**src/rtl/pipe_pkg.sv**
```systemverilog
// rtl/pipe_pkg.sv - shared state encoding and occupancy width for the elastic pipeline stage
package pipe_pkg;

  typedef enum logic [1:0] {
    ST_EMPTY = 2'd0,
    ST_FULL  = 2'd1,
    ST_SKID  = 2'd2
  } state_t;

  localparam int COUNT_W = 2;

endpackage

```
**src/rtl/pipe_entry.sv**
```systemverilog
// rtl/pipe_entry.sv - one pipeline entry: valid bit, control bits and payload with load/clear enables
module pipe_entry #(
  parameter int DATA_W = 32,
  parameter int CTRL_W = 8
) (
  input  logic              clk,
  input  logic              rst,
  input  logic              load,
  input  logic              clear,
  input  logic [CTRL_W-1:0] new_ctrl,
  input  logic [DATA_W-1:0] new_data,
  output logic              valid,
  output logic [CTRL_W-1:0] ctrl,
  output logic [DATA_W-1:0] data
);

  // clear kills valid and control but keeps the payload for the bubble output
  always_ff @(posedge clk) begin
    if (rst) begin
      valid <= 1'b0;
      ctrl  <= '0;
      data  <= '0;
    end else if (clear) begin
      valid <= 1'b0;
      ctrl  <= '0;
    end else if (load) begin
      valid <= 1'b1;
      ctrl  <= new_ctrl;
      data  <= new_data;
    end
  end

endmodule

```
**src/rtl/pipe_stage_elastic.sv**
```systemverilog
// rtl/pipe_stage_elastic.sv - elastic pipeline register with optional skid entry, hold and flush
module pipe_stage_elastic
  import pipe_pkg::*;
#(
  parameter int DATA_W = 32,
  parameter int CTRL_W = 8,
  parameter int SKID   = 1
) (
  input  logic               clk_i,
  input  logic               rst_i,
  input  logic               valid_i,
  output logic               ready_o,
  input  logic [CTRL_W-1:0]  ctrl_i,
  input  logic [DATA_W-1:0]  data_i,
  output logic               valid_o,
  input  logic               ready_i,
  output logic [CTRL_W-1:0]  ctrl_o,
  output logic [DATA_W-1:0]  data_o,
  input  logic               hold_i,
  input  logic               flush_i,
  output logic [COUNT_W-1:0] count_o
);

  localparam bit HAS_SKID = (SKID != 0);

  state_t               state, state_n;
  logic [COUNT_W-1:0]   count, count_n;
  logic                 push, pop;
  logic                 main_load, main_from_skid, main_clear;
  logic                 skid_load, skid_clear;
  logic                 main_valid, skid_valid;
  logic [CTRL_W-1:0]    main_ctrl, skid_ctrl, main_new_ctrl;
  logic [DATA_W-1:0]    main_data, skid_data, main_new_data;

  assign push = valid_i & ready_o & ~hold_i & ~flush_i;
  assign pop  = valid_o & ready_i;

  assign valid_o = main_valid & ~hold_i;
  assign ctrl_o  = valid_o ? main_ctrl : '0;
  assign data_o  = main_data;
  assign count_o = count;

  always_comb begin
    state_n        = state;
    count_n        = count;
    main_load      = 1'b0;
    main_from_skid = 1'b0;
    main_clear     = 1'b0;
    skid_load      = 1'b0;
    skid_clear     = 1'b0;
    if (!hold_i) begin
      if (flush_i) begin
        main_clear = 1'b1;
        skid_clear = 1'b1;
        state_n    = ST_EMPTY;
        count_n    = '0;
      end else begin
        case (state)
          ST_EMPTY: begin
            if (push) begin
              main_load = 1'b1;
              state_n   = ST_FULL;
              count_n   = COUNT_W'(1);
            end
          end
          ST_FULL: begin
            if (push && pop) begin
              main_load = 1'b1;
            end else if (push && HAS_SKID) begin
              skid_load = 1'b1;
              state_n   = ST_SKID;
              count_n   = COUNT_W'(2);
            end else if (pop) begin
              main_clear = 1'b1;
              state_n    = ST_EMPTY;
              count_n    = '0;
            end
          end
          ST_SKID: begin
            // the skid entry is older than anything upstream, so it refills main first
            if (pop && skid_valid) begin
              main_load      = 1'b1;
              main_from_skid = 1'b1;
              skid_clear     = 1'b1;
              state_n        = ST_FULL;
              count_n        = COUNT_W'(1);
            end
          end
          default: begin
            main_clear = 1'b1;
            skid_clear = 1'b1;
            state_n    = ST_EMPTY;
            count_n    = '0;
          end
        endcase
      end
    end
  end

  always_ff @(posedge clk_i) begin
    if (rst_i) begin
      state <= ST_EMPTY;
      count <= '0;
    end else begin
      state <= state_n;
      count <= count_n;
    end
  end

  assign main_new_ctrl = main_from_skid ? skid_ctrl : ctrl_i;
  assign main_new_data = main_from_skid ? skid_data : data_i;

  pipe_entry #(.DATA_W(DATA_W), .CTRL_W(CTRL_W)) u_main (
    .clk      (clk_i),
    .rst      (rst_i),
    .load     (main_load),
    .clear    (main_clear),
    .new_ctrl (main_new_ctrl),
    .new_data (main_new_data),
    .valid    (main_valid),
    .ctrl     (main_ctrl),
    .data     (main_data)
  );

  generate
    if (HAS_SKID) begin : g_skid
      pipe_entry #(.DATA_W(DATA_W), .CTRL_W(CTRL_W)) u_skid (
        .clk      (clk_i),
        .rst      (rst_i),
        .load     (skid_load),
        .clear    (skid_clear),
        .new_ctrl (ctrl_i),
        .new_data (data_i),
        .valid    (skid_valid),
        .ctrl     (skid_ctrl),
        .data     (skid_data)
      );
      // ready depends only on registered state, never on ready_i
      assign ready_o = (state != ST_SKID) & ~hold_i & ~rst_i;
    end else begin : g_single
      assign skid_valid = 1'b0;
      assign skid_ctrl  = '0;
      assign skid_data  = '0;
      assign ready_o    = (~valid_o | ready_i) & ~hold_i;
    end
  endgenerate

endmodule

```
**config.mk**
```make
export PLATFORM = ihp-sg13g2
export DESIGN_NAME = pipe_stage_elastic
export DESIGN_NICKNAME = d
export VERILOG_FILES = /design/src/rtl/pipe_pkg.sv /design/src/rtl/pipe_entry.sv /design/src/rtl/pipe_stage_elastic.sv
export SDC_FILE = /design/constraint.sdc
export NUM_CORES = 1
export LEC_CHECK = 0
export ABC_CLOCK_PERIOD_IN_PS = 1400
export BUFFER_PORTS_ARGS = -buffer_cell sg13g2_buf_1
export CAP_MARGIN = 20
export CELL_PAD_IN_SITES_DETAIL_PLACEMENT = 1
export CELL_PAD_IN_SITES_GLOBAL_PLACEMENT = 2
export CORE_ASPECT_RATIO = 1.2
export CORE_MARGIN = 18
export CORE_UTILIZATION = 33
export DETAILED_ROUTE_END_ITERATION = 12
export PLACE_DENSITY_LB_ADDON = 0.25
export SYNTH_ARGS = -nofsm -noshare
export SYNTH_HDL_FRONTEND = slang
export SYNTH_SLANG_ARGS = --single-unit
```
**constraint.sdc**
```tcl
create_clock -name clk_i -period 1.4 [get_ports clk_i]
set_input_delay 0.28 -clock clk_i [delete_from_list [all_inputs] [get_ports clk_i]]
set_output_delay 0.28 -clock clk_i [all_outputs]
set_load 0.005 [all_outputs]
```
==> results.cfg <==
[run_status]
status = finished, violations left
violations = fanout limit

[sta]
setup_slack_ns = 0.100
finClkSkew_ns = 0.00370
worst_pin_slew_ns = 0.264
finalHoldViolCount = 0
slew_headroom_pct = 89.5
finalSetupViolCount = 0
slew_violations = 0
max_freq_ghz = 0.769
fanout_violations = 1
post-route-period-util_pct = 92.8
rsz0062_at_grt = no
final.min_clock_period_ns = 1.30

[grt]
grt_pass1_wl_um = 25400
grt.overflow.total = 0
grt_pass1_vias = 3732
grt_usage_pct = 6.43
antenna_found_initial = 0
grt_max_degree = 17

[floorplanning]
die-area_um2 = 35000
coreArea_um2 = 22300
initial_core_util_pct = 33.7
die_h_um = 201
ioPinCount = 90
die_w_um = 174
tapCellCount = 0
rows = 43

[worst_setup_path]
critPathBufInv = 2
critPathSlowestCell = dfrbpq_2
cpLargestDelayFamily = simple AND/OR/NAND/NOR gates
critPathKind = reg -> reg
cp_common_cell = mux2_1
startpoint = u_main.valid$_SDFFE_PP0P_
cp_max_fo = 7
reg2reg_slack_ns = 0.10
cpPeakStageDelay_ns = 0.21
worstPathCellList = nand3b_1 > nor4_2 > buf_2 > buf_8 > mux2_1 > mux2_1 > and2_1
arrival_ns = 1.48
crit_required_ns = 1.58
cp-start-kind = flop
end_kind = flop
r2r-start = u_main.valid$_SDFFE_PP0P_

[placed_design]
pre_cts_slack_ns = -0.105
gp_congestion = 0.492
portBuffers = 89
dp_hpwl_um = 12700

[synthesis]
synth_area_leaders = dfrbpq_1 55%, mux2_1 12%, nand2_1 8.0%, a21oi_1 5.4%, nor2b_1 4.2%
ys.flop_type = dfrbpq_1
syn_area_um2 = 7530
seq_area_frac_synth_pct = 54.7
syn_avg_cell_area_um2 = 17.1
synth_common_cells = 84 x dfrbpq_1, 83 x nand2_1, 48 x mux2_1, 45 x a21oi_1, 36 x nor2_1
synth_top_area_share_pct = 54.7
netlist-cell-type-count = 22
synth_top_area_cell = dfrbpq_1
synth_warnings = 1
synthMostInstantiatedCell = dfrbpq_1
netlist_instances = 439
ys_ff_latch = 84

[layout]
drive_above_1_share_pct = 8.02
n_antenna_cell = 0
nNetsFinal = 709
utilization_pct = 45.4
area_growth_pct = 34.7

[clock_tree]
cts_sinks = 84
root_buffer = buf_8
clockBufferDepth = 2
clock_latency_ns = 0.29
clk_pin_slew_worst_paths_ns = 0.03
cts-buffers-inserted = 17
postCtsSetupRepairBufs = 0
cts-htree-levels = 4
cts_tree = built
cts_hold_buf = 0

[power]
p_leak_nw = 750
pwr_density_cell_nw_per_um2 = 602
totalPowerFinal_mw = 6.11
peakVddDrop_v = 0.00335

[drt]
num_vias = 3399
routed-wl-metal4_um = 161
wl_metal3_um = 6200
drt-total-wl_um = 15900
drtAntennaViolNets = 0
drc = 0
first_iter_violations = 112
first_pass_iters = 4
via_per_inst = 5.05
post_drt_wl_per_cell_um = 23.6
drt-metal2-wl_um = 9530

[min_path]
min-delay-start = ctrl_i[4]
hp-class = in -> reg

[job]
drv_cap = 0
==> area by class of cell <==
| class | instances | area (µm²) |
|---|---|---|
| fill | 1579 | 12200 |
| sequential | 84 | 4120 |
| inverter | 5 | 27.2 |
| clock inverter | 12 | 65.3 |
| clock buffer | 17 | 749 |
| timing repair buffer | 153 | 1410 |
| tie | 84 | 610 |
| multi-input combinational | 318 | 3160 |
==> flip-flops by register name (all words and copies together), names as in the netlist <==
name	count
g_skid.u_skid.data	32
count_o	2
u_main.ctrl	8
g_skid.u_skid.valid	1
g_skid.u_skid.ctrl	8
u_main.data	32
u_main.valid	1
==> placed cells by master (no fill, tap or decap), drive strengths merged <==
cell / synthesis / layout
nand2: 83 / 83
buf: 31 / 170
a21oi: 45 / 45
nor3: 34 / 34
nor2b: 35 / 35
and2: 17 / 17
nand2b: 5 / 5
tiehi: 1 / 84
nor4: 4 / 4
and4: 1 / 1
or2: 1 / 1
dfrbpq: 84 / 84
a21o: 3 / 3
mux2: 48 / 48
o21ai: 3 / 3
nand4: 1 / 1
nor2: 36 / 36
inv: 5 / 17
nand3b: 1 / 1
a221oi: 1 / 1
==> tightest hold or removal path: cells and delay by family <==
| kind | cells | cell delay (ns) |
|---|---|---|
| simple gates | 1 | 0.03 |
| buf+inv | 1 | 0.06 |
| compound gates | 1 | 0.05 |
==> kinds of logic (layout without fill, tap and decap cells) <==
logic type             count (synthesis)  in the layout  synth area share (%)
buffers and inverters                 36            187                  3.38
DFF                                   84             84                  54.7
muxes                                 48             48                  11.6
and+or+nand+nor                      218            218                  23.8
other                                  1             84                0.0964
AOI/OAI and AO/OA                     52             52                  6.49
==> stage by stage <==
stage / instance area (µm²) / instances / hold slack [ns] / TNS, ns
2_1_floorplan: 8130 / 522 / 0.278 / 0
3_3_place_gp: 9300 / 644 / 0.286 / -0.104
3_5_place_dp: 9300 / 644 / 0.291 / -1.35
4_1_cts: 10100 / 673 / 0.153 / 0
5_1_grt: 10100 / 673 / 0.156 / 0
6_report: 10100 / 673 / 0.172 / 0
==> worst paths after layout <==
kind / to / depth (start not counted)
max: u_main.ctrl[4]$_SDFFE_PP0P_ / 7
min: g_skid.u_skid.ctrl[4]$_SDFFE_PP0P_ / 3
max reg2reg: u_main.ctrl[4]$_SDFFE_PP0P_ / 7
min reg2reg: g_skid.u_skid.data[12]$_SDFFE_PP0P_ / 2
==> layer usage <==
metal,GRT usage [%],up-vias,share of wire (%)
Metal1,-,1896,-
Metal2,18.4,1483,60
Metal3,8.71,20,39
Metal4,0,0,1.0
Metal5,0,-,0
==> where the power goes <==
group	switching [mW]	internal, mW
clock	0.791	1.73
combinational	0.144	0.118
sequential	0.0147	3.30
total	0.949	5.16
==> repair_timing <==
item	in CTS	in global routing
hold endpoints to repair	0	0
setup endpoints to repair	0	20
resized for setup	0	6
No activity file was read; power rests on OpenSTA's default activity.
